## src/rtl/inversor_pkg.sv

```systemverilog
// Shared types for the round-robin arbiter around the 4-bit inversor.
// Operand width, data type and arbiter sequence states live here.
package inversor_pkg;

  localparam int DATA_W = 4;
  localparam int CNT_W  = 16;

  typedef logic [DATA_W-1:0] data_t;
  typedef logic [CNT_W-1:0]  cnt_t;

  typedef enum logic [1:0] {
    IDLE,
    EXEC,
    RESP
  } arb_state_t;

  function automatic data_t slice_data(
    input logic [8*DATA_W-1:0] bus,
    input int unsigned         idx
  );
    return bus[idx*DATA_W +: DATA_W];
  endfunction

endpackage

```

## src/rtl/inversor_arbiter_if.sv

```systemverilog
// Requester-side bus of the inversor arbiter.
// Master is the client cluster, slave is the arbiter.
interface inversor_arbiter_if
  import inversor_pkg::*;
#(
  parameter int NREQ = 4,
  parameter int ID_W = $clog2(NREQ)
) ();

  logic [NREQ-1:0]        req;
  logic [NREQ*DATA_W-1:0] req_data;
  logic [NREQ-1:0]        gnt;
  logic                   rsp_valid;
  logic [ID_W-1:0]        rsp_id;
  data_t                  rsp_data;

  modport master (
    output req,
    output req_data,
    input  gnt,
    input  rsp_valid,
    input  rsp_id,
    input  rsp_data
  );

  modport slave (
    input  req,
    input  req_data,
    output gnt,
    output rsp_valid,
    output rsp_id,
    output rsp_data
  );

endinterface

```

## src/rtl/inversor.sv

```systemverilog
// Shared 4-bit combinational datapath: bitwise inversion.
// Kept as its own module so the arbiter is the only user.
module inversor
  import inversor_pkg::*;
(
  input  data_t a,
  output data_t y
);

  assign y = ~a;

endmodule

```

## src/rtl/inversor_arbiter_rr_picker.sv

```systemverilog
// Round-robin priority rotation: first asserted request after ptr.
// Purely combinational; returns a one-hot pick and its index.
module rr_picker #(
  parameter int NREQ = 4,
  parameter int ID_W = $clog2(NREQ)
) (
  input  logic [NREQ-1:0] req,
  input  logic [ID_W-1:0] ptr,
  output logic [NREQ-1:0] pick,
  output logic [ID_W-1:0] idx,
  output logic            any
);

  logic            found;
  logic [ID_W-1:0] j;

  always_comb begin
    pick  = '0;
    idx   = '0;
    found = 1'b0;
    j     = '0;
    // ptr itself is scanned last, so the last winner has lowest priority
    for (int k = 1; k <= NREQ; k++) begin
      j = ID_W'((int'(ptr) + k) % NREQ);
      if (!found && req[j]) begin
        found   = 1'b1;
        pick[j] = 1'b1;
        idx     = j;
      end
    end
  end

  assign any = found;

endmodule

```

## src/rtl/inversor_arbiter.sv

```systemverilog
// Round-robin front end sharing one inversor among NREQ clients.
// Sequence per operation: IDLE (grant) -> EXEC -> RESP.
module inversor_arbiter
  import inversor_pkg::*;
#(
  parameter int NREQ = 4,
  parameter int ID_W = $clog2(NREQ)
) (
  input  logic                clk,
  input  logic                rst,
  input  logic                en,
  inversor_arbiter_if.slave   bus,
  output logic                busy,
  output logic [CNT_W-1:0]    op_count
);

  arb_state_t      state_q;
  arb_state_t      state_d;
  data_t           opnd_q;
  data_t           inv_y;
  data_t           rdata_q;
  logic [ID_W-1:0] cur_q;
  logic [ID_W-1:0] rid_q;
  logic [ID_W-1:0] ptr_q;
  cnt_t            cnt_q;

  logic [NREQ-1:0] pick;
  logic [ID_W-1:0] pick_idx;
  logic            pick_any;
  logic            take;
  logic [NREQ-1:0] gnt_c;
  logic            rv_c;

  rr_picker #(
    .NREQ (NREQ),
    .ID_W (ID_W)
  ) u_pick (
    .req  (bus.req),
    .ptr  (ptr_q),
    .pick (pick),
    .idx  (pick_idx),
    .any  (pick_any)
  );

  inversor u_inv (
    .a (opnd_q),
    .y (inv_y)
  );

  always_comb begin
    state_d = state_q;
    take    = 1'b0;
    gnt_c   = '0;
    rv_c    = 1'b0;
    unique case (state_q)
      IDLE: begin
        // rst gates the grant so none leaks out while held in reset
        if (rst && en && pick_any) begin
          take    = 1'b1;
          gnt_c   = pick;
          state_d = EXEC;
        end
      end
      EXEC: begin
        state_d = RESP;
      end
      RESP: begin
        rv_c    = 1'b1;
        state_d = IDLE;
      end
      default: begin
        state_d = IDLE;
      end
    endcase
  end

  always_ff @(posedge clk or negedge rst) begin
    if (!rst) begin
      state_q <= IDLE;
      opnd_q  <= '0;
      cur_q   <= '0;
      ptr_q   <= ID_W'(NREQ - 1);
      rdata_q <= '0;
      rid_q   <= '0;
      cnt_q   <= '0;
    end else begin
      state_q <= state_d;
      if (take) begin
        opnd_q <= data_t'(
          bus.req_data[pick_idx*DATA_W +: DATA_W]);
        cur_q  <= pick_idx;
        ptr_q  <= pick_idx;
      end
      if (state_q == EXEC) begin
        rdata_q <= inv_y;
        rid_q   <= cur_q;
      end
      if (state_q == RESP) begin
        cnt_q <= cnt_q + 16'd1;
      end
    end
  end

  assign bus.gnt       = gnt_c;
  assign bus.rsp_valid = rv_c;
  assign bus.rsp_id    = rid_q;
  assign bus.rsp_data  = rdata_q;
  assign busy          = (state_q != IDLE);
  assign op_count      = cnt_q;

endmodule

```

## src/flat_wrapper.sv

```systemverilog
// flat-port wrapper written by rule: the top's interface ports become plain ports
module inversor_arbiter_flat import inversor_pkg::*;
#(
  parameter int NREQ = 4,
  parameter int ID_W = $clog2(NREQ)
)
  (clk, rst, en, busy, op_count, bus_req, bus_req_data, bus_gnt, bus_rsp_valid, bus_rsp_id, bus_rsp_data);
  inversor_arbiter_if #(.NREQ(NREQ), .ID_W(ID_W)) bus_i ();
  input  logic clk;
  input  logic rst;
  input  logic en;
  output logic busy;
  output logic [CNT_W-1:0] op_count;
  input wire logic [$bits(bus_i.req)-1:0] bus_req;
  input wire logic [$bits(bus_i.req_data)-1:0] bus_req_data;
  output wire logic [$bits(bus_i.gnt)-1:0] bus_gnt;
  output wire logic [$bits(bus_i.rsp_valid)-1:0] bus_rsp_valid;
  output wire logic [$bits(bus_i.rsp_id)-1:0] bus_rsp_id;
  output wire logic [$bits(bus_i.rsp_data)-1:0] bus_rsp_data;
  assign bus_i.req = bus_req;
  assign bus_i.req_data = bus_req_data;
  assign bus_gnt = bus_i.gnt;
  assign bus_rsp_valid = bus_i.rsp_valid;
  assign bus_rsp_id = bus_i.rsp_id;
  assign bus_rsp_data = bus_i.rsp_data;
  inversor_arbiter #(.NREQ(NREQ), .ID_W(ID_W)) u_core (.clk(clk), .rst(rst), .en(en), .bus(bus_i), .busy(busy), .op_count(op_count));
endmodule
```

## config.mk

```make
export PLATFORM = ihp-sg13g2
export DESIGN_NAME = inversor_arbiter_flat
export DESIGN_NICKNAME = d
export VERILOG_FILES = /design/src/rtl/inversor_pkg.sv /design/src/rtl/inversor_arbiter_if.sv /design/src/rtl/inversor.sv /design/src/rtl/inversor_arbiter_rr_picker.sv /design/src/rtl/inversor_arbiter.sv /design/src/flat_wrapper.sv
export SDC_FILE = /design/constraint.sdc
export NUM_CORES = 1
export LEC_CHECK = 0
export ABC_AREA = 1
export BUFFER_PORTS_ARGS = -buffer_cell sg13g2_buf_2
export CAP_MARGIN = 10
export CORE_MARGIN = 25
export CORE_UTILIZATION = 30
export CTS_CLUSTER_DIAMETER = 40
export DETAILED_ROUTE_END_ITERATION = 10
export PLACE_DENSITY = 0.62
export SYNTH_ARGS = -nofsm -noshare
export SYNTH_HDL_FRONTEND = slang
export SYNTH_SLANG_ARGS = --single-unit
```

## constraint.sdc

```tcl
create_clock -name clk -period 2.15 [get_ports clk]
set_input_delay 0.43 -clock clk [delete_from_list [all_inputs] [get_ports clk]]
set_output_delay 0.43 -clock clk [all_outputs]
set_load 0.03 [all_outputs]
```

* Word level (Yosys, flattened, before mapping)
Cells that the tools add are included.
** Storage, ports and cells
- Bits in registers :: 32
- Input port bits :: 23
- Output and inout port bits :: 28
** Operators by class
- Add/subtract/negate cells :: 5
- Order comparisons :: 8
- Equal/unequal tests :: 3
- Shift-type cells :: 1
- Muxes and demuxes :: 35
- Bitwise operators :: 4
- Reductions and logical operators :: 14
** Operators with widths (count)
- $mux W4 :: 6
- $add A16 B1 Y16 const B :: 1
- $shiftx A16 B5 Y4 :: 1
- $mux W1 :: 15
- $lt A2 B3 Y1 const B :: 4
- $or A4 B4 Y4 :: 3
- $mux W2 :: 5
- $logic_and A1 B1 Y1 :: 9
- $bmux W1 S2 :: 4
- $demux W1 S2 :: 4
- $ge A2 B1 Y1 const B :: 4
- $add A2 B1 Y2 const B :: 2
- $add A2 B2 Y2 const B :: 2
- $not A4 Y4 :: 1
- $pmux W2 S2 :: 1
- $logic_not A1 Y1 :: 3
- $eq A2 B1 Y1 const B :: 1
- $eq A2 B2 Y1 const B :: 1
- $logic_not A2 Y1 :: 1
- $ne A2 B1 Y1 const B :: 1
- $reduce_bool A2 Y1 :: 1

* Logic depth before layout (Yosys ltp)
Gate-level depths: netlist of the first run.
- Depth after elaboration :: 16
- Depth in mapped cells :: 14

* Hierarchy
Synthesis of the first run repeated with hierarchy kept, for this count alone.
** Unflattened totals
- Cells, all modules :: 222
- Area total of the unflattened synthesis :: 3342.0 um2
** Modules (own cells, without submodules)
- inversor_arbiter :: times used 1, cells an instance 141, area each 2607.2 um2, seq. area each 1567.6 um2
- rr_picker :: times used 1, cells an instance 77, area each 705.8 um2, seq. area each 0.0 um2
- inversor :: times used 1, cells an instance 4, area each 29.0 um2, seq. area each 0.0 um2

* Least setup slack after synthesis of the first run
OpenSTA, ideal clock, no wires.
- Kind :: input-to-output
- From :: input port bus_req[1]
- To :: output port bus_gnt[0]
- Data arrival time :: 1294 ps
- Data required time :: 1720 ps
- Slack :: 426 ps
- Stages :: 9
- Buffers on the path :: 1
- Cells stage by stage :: inv_1 o21ai_1 nor2_1 nand2_1 nand3_1 nor2_1 inv_1 buf_1 a21oi_1
** On the way
- Longest elaborated chain between the ends :: 15
** RTL lines
- start: declaration :: RTL line flat_wrapper.sv:14 : input wire logic [$bits(bus_i.req)-1:0] bus_req;
- $bmux W1 S2 :: RTL line inversor_arbiter_rr_picker.sv:25 : if (!found && req[j]) begin
- $mux W1 (implied by the code) :: RTL line inversor_arbiter_rr_picker.sv:25
- $mux W1 :: RTL line inversor_arbiter_rr_picker.sv:25
- $logic_not A1 Y1 :: RTL line inversor_arbiter_rr_picker.sv:25
- $logic_and A1 B1 Y1 :: RTL line inversor_arbiter_rr_picker.sv:25
- $mux W1 :: RTL line inversor_arbiter_rr_picker.sv:25
- $logic_not A1 Y1 :: RTL line inversor_arbiter_rr_picker.sv:25
- $logic_and A1 B1 Y1 :: RTL line inversor_arbiter_rr_picker.sv:25
- $mux W1 :: RTL line inversor_arbiter_rr_picker.sv:25
- $logic_not A1 Y1 :: RTL line inversor_arbiter_rr_picker.sv:25
- $logic_and A1 B1 Y1 :: RTL line inversor_arbiter_rr_picker.sv:25
- $mux W1 :: RTL line inversor_arbiter_rr_picker.sv:25
- $logic_and A1 B1 Y1 :: RTL line inversor_arbiter.sv:58 : if (rst && en && pick_any) begin
- $mux W4 (*) :: RTL line inversor_arbiter.sv:58
- $mux W4 (*) :: RTL line inversor_arbiter.sv:55 : unique case (state_q)
- end: declaration :: RTL line flat_wrapper.sv:16 : output wire logic [$bits(bus_i.gnt)-1:0] bus_gnt;
Mark *: on every way between the ends. The rest lies on a longest branch, timed or not. The select of a mux whose other input is x is not followed.

* Worst setup path in the final report of the first run
- From :: register u_core.ptr_q[0]
- To :: output port bus_gnt[0]
** On the way
- Longest elaborated chain between the ends :: 16
** RTL lines
- start: declaration :: RTL line inversor_arbiter.sv:24 : logic [ID_W-1:0] ptr_q;
- start signal: assignment :: RTL line inversor_arbiter.sv:82 : ptr_q <= ID_W'(NREQ - 1);
- start signal: assignment :: RTL line inversor_arbiter.sv:92 : ptr_q <= pick_idx;
- parallel branches: the longest is 14 deep, another holds $lt A2 B3 Y1
- $mux W4 (*) :: RTL line inversor_arbiter.sv:58
- $mux W4 (*) :: RTL line inversor_arbiter.sv:55
Mark *: on every way between the ends. The select of a mux whose other input is x is not followed.

==> metrics.yaml, run 1 <==
core_mm2: 0.00995
power_density_mw_per_mm2: 562
grt_max_degree: 9
metal2_usage_pct: 8.92
maxSlewViolCount: 0
finalPower_mw: 2.10
vdd_ir_drop_max_mv: 3.37
finalSetupViolCount: 0
fmax_mhz: 506
worst_pin_slew_ps: 309
start_util_pct: 31.3
synth_top_cell_area_share_pct: 50.4
grt_pass1_wl_um: 9600
place_hpwl_um: 5110
diodes: 0
dieArea_mm2: 0.0231
critPathArrivalTime_ps: 1550
cts.path.max_buffers: 2
netSwitchingFraction_pct: 32.0
die_y_um: 152
clock_sinks: 32
grt_pass1_vias: 1530
p_leak_nw: 400
hold_buffers: 0
netlist_area_mm2: 0.00311
gr-usage-all-layers_pct: 3.73
dr.pass1.iters: 4
yosys_warnings: 1
num_vias: 1525
die_w_um: 152
metal3_usage_pct: 6.29
portBuffers: 50
clk_pin_slew_worst_paths_ps: 30
grt_overflow: 0
status: "finished clean"
cts.repair.resized: 0
final_cells: 283
seqPwrFrac_pct: 52.3
startpoint_type: "register"
dpl.cell_count: 274
cp_data_required_time_ps: 1720
root_buffer: "buf_4"
criticalPathCategory: "register to output port"
clk_latency_ps: 220
drv_fanout: 0
synth_nets: 242
numCtsBuffers: 9
vias_per_cell: 5.39
drive_gt1_share_pct: 24.4
place_ws_ps: 254
pin_count: 51
slew_headroom_pct: 87.7
maxCapViolCount: 0
detail-route-antenna-nets: 0
intPower_mw: 1.43
finalClockSkew_ps: 2.63
netlist-cell-type-count: 20
endpoint_kind: "output port"
drc_errors: 0
wl_per_cell_um: 22.0
p_switching_mw: 0.673
cts_htree_levels: 3
critPathMaxFanout: 8
period_share_pct: 91.9
synth_area_leader_cell: "dfrbpq_1"
fin_ws_ps: 175
cts_setup_buffers: 0
globalRoute.busiestLayer: "Metal2"
taps: 0
pwr-share-comb_pct: 34.4
period_needed_ps: 1980
synthCells: 219
grt_antenna_before_repair: 0
syn2layout_area_growth_pct: 20.2
yosysMostFrequentCell: "nand2_1"
min_path_type: "register to register"
gp_congestion: 0.516
wl_um: 6210
synth_seq_cells: 32
netlist_top_cells_count: "53 x nand2_1, 32 x dfrbpq_1, 32 x inv_1, 21 x o21ai_1, 19 x nor2_1"
synth_area_leaders: "dfrbpq_1 50%, nand2_1 12%, o21ai_1 6.1%"
p_clk_share_pct: 13.3
yosysSeqAreaShare_pct: 50.4
nets: 308
cts_tree: "built"
ys_dominant_reg_cell: "dfrbpq_1"
hold_violations: 0
grt_use_metal4_pct: 0
avgSynthCellArea_um2: 14.2
num_rows: 26
drtIter0Drc: 135
## state kept, by name, indices dropped and copies added (netlist names)
| name | count |
|---|---|
| u_core.cur_q | 2 |
| u_core.bus.rsp_data | 4 |
| u_core.opnd_q | 4 |
| u_core.bus.rsp_id | 2 |
| u_core.ptr_q | 2 |
| u_core.op_count | 16 |
| u_core.state_q | 2 |
## cells by family (layout without fill, tap and decap cells)
kind of cell	count (synthesis)	count (layout)	synth area share (%)
buffers and inverters	37	101	7.00
XOR/XNOR	10	10	4.66
AND/OR/NAND/NOR	107	107	28.0
AO/OA/AOI/OAI	33	33	9.97
flip-flops	32	32	50.4
## stage by stage
stage	hold slack, ps	setup TNS, ps	instance area (um^2)	util (%)
2_1_floorplan	259	0	3110	-
3_3_place_gp	268	0	3600	36.1
3_5_place_dp	274	0	3600	36.1
4_1_cts	283	0	3730	37.5
5_1_grt	292	-1.98	3740	37.6
6_report	279	0	3740	37.6
## worst max-delay path, cell delays in order, from the launching register on
cell      delay, ps
dfrbpq_1        230
buf_2           150
o21ai_1         110
nand2_1          70
nand2_2          90
nor3_1          270
a221oi_1        170
a21oi_1         110
buf_2           140
## power by group through the flow
| stage | sequential (mW) | clock, mW | combinational (mW) |
|---|---|---|---|
| 3_5_place_dp | 1.11 | 0 | 0.712 |
| 5_1_grt | 1.12 | 0.312 | 0.816 |
| 3_3_place_gp | 1.11 | 0 | 0.709 |
| 6_report | 1.10 | 0.280 | 0.723 |
| 4_1_cts | 1.10 | 0.290 | 0.715 |
| 2_1_floorplan | 1.18 | 0 | 0.412 |
## metal layers
layer   up-vias  wire, um  part of all wire [%]
Metal1      855         -                     -
Metal4        0        61                  0.98
Metal5        -         0                     0
Metal2      646      3270                    53
Metal3       24      2880                    46
## path summary, 6_finish.rpt
kind	startpoint	end	slack, ps	cells past startpoint
max in group asynchronous	rst	u_core.op_count[14]	1440	2
max	u_core.ptr_q[0]	bus_gnt[0]	170	8
min reg2reg	u_core.opnd_q[1]	u_core.bus.rsp_data[1]	280	1
max reg2reg	u_core.ptr_q[0]	u_core.opnd_q[1]	520	12
min in group asynchronous	rst	u_core.bus.rsp_data[0]	420	1
min	u_core.opnd_q[1]	u_core.bus.rsp_data[1]	280	1
## final cells by class
cell class	count	area [um^2]
Fill cell	665	6210
Inverter	33	185
Sequential cell	32	1570
Timing Repair Buffer	59	521
Multi-Input combinational cell	150	1340
Clock buffer	9	131
## layout by cell type, fill, tap and decap left out, drive strengths merged
| cell | netlist | layout |
|---|---|---|
| buf | 4 | 68 |
| nand2 | 54 | 54 |
| inv | 33 | 33 |
| dfrbpq | 32 | 32 |
| o21ai | 21 | 21 |
| nor2 | 20 | 20 |
| nand3 | 13 | 13 |
| a21oi | 10 | 10 |
| nor3 | 10 | 10 |
| xnor2 | 8 | 8 |
| nor2b | 6 | 6 |
| nand4 | 3 | 3 |
| a221oi | 2 | 2 |
| xor2 | 2 | 2 |
| nand2b | 1 | 1 |
Power figures use the tool's default switching activity.
==> run 2: changes to the inputs <==
--- a/config.mk
+++ b/config.mk
@@ -8,11 +8,12 @@
 export ABC_AREA = 1
 export BUFFER_PORTS_ARGS = -buffer_cell sg13g2_buf_2
 export CAP_MARGIN = 10
+export CORE_ASPECT_RATIO = 0.9
 export CORE_MARGIN = 25
-export CORE_UTILIZATION = 30
+export CORE_UTILIZATION = 57
 export CTS_CLUSTER_DIAMETER = 40
 export DETAILED_ROUTE_END_ITERATION = 10
-export PLACE_DENSITY = 0.62
+export PLACE_DENSITY = 0.95
 export SYNTH_ARGS = -nofsm -noshare
 export SYNTH_HDL_FRONTEND = slang
 export SYNTH_SLANG_ARGS = --single-unit
==> run 2 against run 1 <==
  * Via count up 3.3%
  * Combinational power hardly changed
  * Register-to-register slack lost 20 ps
  * Worst setup slack gained 10 ps
  * Sequential power hardly changed
  * Cell count unchanged
  * Hold slack better by 1.7 ps
  * Critical path type unchanged
  * Highest routed layer unchanged
==> metrics.yaml, run 2 (synthesized netlist as in run 1, its figures left out) <==
grt_overflow: 0  # unchanged
finalSetupViolCount: 0  # unchanged
power_density_mw_per_mm2: 562  # about the same
grt_pass1_vias: 1503  # -1.8%
nets: 308  # unchanged
diodes: 0  # unchanged
period_share_pct: 91.4  # -0.48 points
grt_max_degree: 9  # unchanged
num_vias: 1575  # +3.3%
cts.repair.resized: 0  # unchanged
cp_data_required_time_ps: 1720  # about the same
drtIter0Drc: 53  # -61%
finalClockSkew_ps: 4.03  # +1.40 ps
max_stage_delay_ps: 230  # -40 ps
drive_gt1_share_pct: 24.0  # -0.35 points
gp_congestion: 0.542  # +5.1%
num_rows: 18  # -31%
worst_path_max_delay_cell: "dfrbpq_1"
r2r-start: "u_core.ptr_q[0]"
wl_um: 6260  # +0.72%
criticalPathCategory: "register to output port"
vdd_ir_drop_max_mv: 20.6  # +510%
wl_per_cell_um: 22.1  # +0.72%
place_ws_ps: 286  # +31.5 ps
p_leak_nw: 116  # -71%
largest_reg_flops: 16  # unchanged
detail-route-antenna-nets: 0  # unchanged
clk_latency_ps: 210  # about the same
fin_ws_ps: 185  # +10.4 ps
core_mm2: 0.00526  # -47%
numCtsBuffers: 9  # unchanged
grt_pass1_wl_um: 9630  # +0.30%
hold_path_depth: 1  # unchanged
endpoint_kind: "output port"
portBuffers: 50  # unchanged
die_w_um: 128  # -16%
holdPathEnd: "u_core.bus.rsp_data[2]"
syn2layout_area_growth_pct: 20.3  # about the same
place_hpwl_um: 5190  # +1.6%
cts.path.max_buffers: 2  # unchanged
worstRegToRegCells: 12  # unchanged
slew_headroom_pct: 89.7  # +2.0 points
start_util_pct: 59.2  # +28 points
grt_antenna_before_repair: 0  # unchanged
hold_violations: 0  # unchanged
hold_buffers: 0  # unchanged
cpMostUsedCell: "nand2_1"
critPathArrivalTime_ps: 1530  # -20 ps
dr.pass1.iters: 4  # unchanged
regToRegEndpoint: "u_core.opnd_q[3]"
root_buffer: "buf_4"
final_cells: 283  # unchanged
maxCapViolCount: 0  # unchanged
layout_commonest_cell: "nand2_1"
most-common-layout-cells: "53 x nand2_1, 50 x buf_2, 32 x inv_1, 32 x dfrbpq_1, 21 x o21ai_1"
cts_tree: "built"
period_needed_ps: 1960  # -10.4 ps
critPathMaxFanout: 8  # unchanged
startpoint_type: "register"
maxSlewViolCount: 0  # unchanged
drc_errors: 0  # unchanged
r2r_setup_slack_ps: 500  # -20 ps
pin_count: 51  # unchanged
min_path_type: "register to register"
die_y_um: 120  # -21%
status: "finished clean"
clock_sinks: 32  # unchanged
finalPower_mw: 2.10  # about the same
clk_pin_slew_worst_paths_ps: 40  # about the same
dieArea_mm2: 0.0154  # -33%
worst_pin_slew_ps: 258  # -50.8 ps
crit_chain: "buf_4 -> nor2_2 -> nand2_1 -> nand2_1 -> nor2_2 -> nand2_1 -> inv_1 -> nand2_1 -> nand3_1 -> a21oi_1 -> nor2_1 -> buf_2"
min_from: "u_core.opnd_q[2]"
gr-usage-all-layers_pct: 5.75  # +2.0 points
cts_htree_levels: 3  # unchanged
fmax_mhz: 509  # +0.53%
drv_fanout: 0  # unchanged
vias_per_cell: 5.57  # +3.3%
taps: 0  # unchanged
cts_setup_buffers: 0  # unchanged
dpl.cell_count: 274  # unchanged
[run 2: changes by cell type in the layout (fill, tap and decap cells not counted)]
cell,previous run,this run
nand2_2,2,1
buf_4,9,10
buf_2,51,50
nand2_1,52,53
[run 2: power breakdown]
| part | switching [mW] | internal (mW) | total (mW) |
|---|---|---|---|
| Clock | 0.125 | 0.153 | 0.278 |
| Sequential | 0.0695 | 1.03 | 1.10 |
| Combinational | 0.475 | 0.246 | 0.721 |
[run 2: worst max-delay path by stage]
| stage | cells after the start | to | from | slack, ps |
|---|---|---|---|---|
| after floorplan | 9 | bus_gnt[0] | bus_req[1] | 430 |
| after global routing | 12 | bus_gnt[3] | u_core.ptr_q[0] | -3 |
| after CTS | 12 | bus_gnt[3] | u_core.ptr_q[0] | 50 |
| final | 12 | bus_gnt[3] | u_core.ptr_q[0] | 190 |
| after detailed placement | 13 | bus_gnt[3] | bus_req[3] | 290 |
| after global placement | 10 | bus_gnt[0] | bus_req[1] | 370 |
[run 2: worst max-delay path: cells and delay by family, from the launching register on]
kind / cells / cell delay (ps)
buf+inv: 3 / 340
simple gates: 8 / 710
compound gates: 1 / 40
flops: 1 / 230
[run 2: metrics by stage]
stage	util [%]	setup TNS [ps]	instance area, um^2	hold WS, ps
4_1_cts	70.9	0	3730	284
3_5_place_dp	68.4	0	3600	272
5_1_grt	71.2	-3.50	3740	293
2_1_floorplan	-	0	3110	259
3_3_place_gp	68.4	0	3600	267
6_report	71.2	0	3740	281
[run 2: layout make-up]
class                      instances  area, um^2
fill                             248        1520
multi-input combinational        150        1330
clock buffer                       9         131
inverter                          33         185
timing repair buffer              59         526
sequential                        32        1570
[run 2: routing by layer]
metal	global-route usage [%]	up-vias	routed length, um
Metal2	14.9	677	3340
Metal3	8.82	40	2710
Metal4	0	0	210
Metal1	-	858	-
Metal5	0	-	0
==> run 3: changes to the inputs <==
--- a/config.mk
+++ b/config.mk
@@ -6,14 +6,15 @@
 export NUM_CORES = 1
 export LEC_CHECK = 0
 export ABC_AREA = 1
+export ABC_CLOCK_PERIOD_IN_PS = 2100
 export BUFFER_PORTS_ARGS = -buffer_cell sg13g2_buf_2
 export CAP_MARGIN = 10
 export CORE_ASPECT_RATIO = 0.9
 export CORE_MARGIN = 25
-export CORE_UTILIZATION = 57
+export CORE_UTILIZATION = 53
 export CTS_CLUSTER_DIAMETER = 40
 export DETAILED_ROUTE_END_ITERATION = 10
-export PLACE_DENSITY = 0.95
+export PLACE_DENSITY = 0.93
 export SYNTH_ARGS = -nofsm -noshare
 export SYNTH_HDL_FRONTEND = slang
 export SYNTH_SLANG_ARGS = --single-unit
==> constraint.sdc (replaced) <==
create_clock -name clk -period 2.1 [get_ports clk]
set_input_delay 0.42 -clock clk [delete_from_list [all_inputs] [get_ports clk]]
set_output_delay 0.42 -clock clk [all_outputs]
set_load 0.03 [all_outputs]
==> run 3 against run 2 <==
  * First-iteration DRC count rose by 91%
  * Critical path depth is the same
  * Combinational power rose by 2%
  * Highest routed layer unchanged
==> metrics.yaml, run 3 (synthesized netlist as in run 1, its figures left out) <==
finalSetupViolCount: 0  # unchanged
endpoint_kind: "output port"
cpMostUsedCell: "nand2_1"
wl_metal2_um: 3270  # -1.9%
fmax_mhz: 516
p_leak_nw: 126  # +8.2%
worst_path_max_delay_cell: "dfrbpq_2"
layout_commonest_cell: "nand2_1"
crit_chain: "buf_2 -> o21ai_1 -> nand2_1 -> nand2_1 -> nor2_1 -> nand2_1 -> inv_1 -> nand2_1 -> nand3_1 -> a21oi_1 -> nor2_1 -> buf_2"
grt_max_degree: 9  # unchanged
rsz0062_at_grt: "false"
drtIter0Drc: 101  # +91%
grt_pass1_vias: 1617  # +7.6%
vdd_ir_drop_max_mv: 4.61  # -78%
num_vias: 1583  # +0.51%
gr-usage-all-layers_pct: 5.39  # -0.36 points
cts_setup_buffers: 0  # unchanged
start_util_pct: 57.1  # -2.1 points
finalClockSkew_ps: 2.72  # -1.31 ps
drive_gt1_share_pct: 25.1  # +1.1 points
startpoint_type: "register"
worst-path-buf-inv: 3  # unchanged
clk_latency_ps: 210  # about the same
slew_headroom_pct: 89.6  # -0.13 points
maxCapViolCount: 0  # unchanged
metal3_length_um: 2800  # +3.1%
min_path_type: "register to register"
most-common-layout-cells: "53 x nand2_1, 51 x buf_2, 31 x inv_1, 31 x dfrbpq_1, 21 x o21ai_1"
hold_violations: 0  # unchanged
detail-route-antenna-nets: 0  # unchanged
period_needed_ps: 1940
worst_pin_slew_ps: 261  # +3.18 ps
setup_tns_ps: 0  # unchanged
nets: 308  # unchanged
grt_overflow: 0  # unchanged
dieArea_mm2: 0.0160  # +4.5%
diodes: 0  # unchanged
fin_ws_ps: 161  # -24.7 ps
critPathMaxFanout: 7  # -1
maxSlewViolCount: 0  # unchanged
pin_count: 51  # unchanged
num_rows: 18  # unchanged
cp_data_required_time_ps: 1680  # -40 ps
cts_htree_levels: 3  # unchanged
power_density_mw_per_mm2: 574  # +2.3%
place_hpwl_um: 5040  # -2.9%
cts.path.max_buffers: 2  # unchanged
die_w_um: 131  # +2.3%
place_ws_ps: 255  # -30.8 ps
clk_pin_slew_worst_paths_ps: 40  # about the same
root_buffer: "buf_4"
gp_congestion: 0.527  # -2.7%
dr.pass1.iters: 4  # unchanged
vias_per_cell: 5.59  # +0.51%
criticalPathCategory: "register to output port"
numCtsBuffers: 9  # unchanged
wl_um: 6160  # -1.6%
portBuffers: 50  # unchanged
cts_tree: "built"
clock_sinks: 32  # unchanged
grt_antenna_before_repair: 0  # unchanged
core_mm2: 0.00545  # +3.7%
die_y_um: 123  # +2.2%
drc_errors: 0  # unchanged
wl_per_cell_um: 21.8  # -1.6%
hold_slack_ps: 281  # -0.0790 ps
max_stage_delay_ps: 220  # about the same
drv_fanout: 0  # unchanged
finalPower_mw: 2.15  # +2.3%
cp_top_family: "simple AND/OR/NAND/NOR gates"
critPathArrivalTime_ps: 1520  # about the same
status: "finished clean"
syn2layout_area_growth_pct: 20.3  # about the same
period_share_pct: 92.3
taps: 0  # unchanged
largest_reg_flops: 16  # unchanged
wl_metal4_um: 87  # -59%
grt_pass1_wl_um: 9930  # +3.1%
[run 3: area by class of cell]
class | instances | area [um^2]
Clock buffer | 9 | 131
Fill cell | 283 | 1710
Inverter | 33 | 187
Multi-Input combinational cell | 150 | 1340
Sequential cell | 32 | 1570
Timing Repair Buffer | 59 | 521
[run 3: repair_timing]
item	CTS	global route
setup endpoints to repair	0	4
hold buffers	0	0
resized for setup	0	6
[run 3: path summary, 6_finish.rpt]
kind	slack (ps)	cells past startpoint	endpoint	startpoint
min in group asynchronous	450	1	u_core.state_q[0]	rst
max in group asynchronous	910	4	u_core.bus.rsp_data[2]	rst
worst max-delay path	160	12	bus_gnt[3]	u_core.ptr_q[0]
worst min register to register	280	1	u_core.bus.rsp_data[0]	u_core.opnd_q[0]
worst min-delay path	280	1	u_core.bus.rsp_data[0]	u_core.opnd_q[0]
worst max register to register	450	8	u_core.op_count[15]	u_core.op_count[0]
[run 3: worst register-to-register path, stage by stage (launching register included)]
cell	delay, ps
dfrbpq_1	220
nand2_1	110
nor3_2	110
nand4_1	250
nor3_2	180
nand3_1	220
nor3_2	180
nand3_1	120
xnor2_1	130
[run 3: report_power, final]
part	switching [mW]	total, mW	internal (mW)
clock network	0.128	0.284	0.156
registers	0.0731	1.13	1.06
logic	0.486	0.735	0.249
[run 3: per-layer routing]
metal | track usage, % | up-vias | part of all wire (%)
Metal5 | 0 | - | 0
Metal4 | 0.166 | 0 | 1.4
Metal3 | 8.85 | 21 | 45
Metal2 | 13.0 | 703 | 53
Metal1 | - | 859 | -
[run 3: stage by stage]
step                      cell area [um^2]  utilization [%]  cells
after floorplan                       3110                -    219
after global placement                3600             66.0    274
after detailed placement              3600             66.0    274
after CTS                             3730             68.4    283
after global routing                  3740             68.7    283
final                                 3740             68.7    283
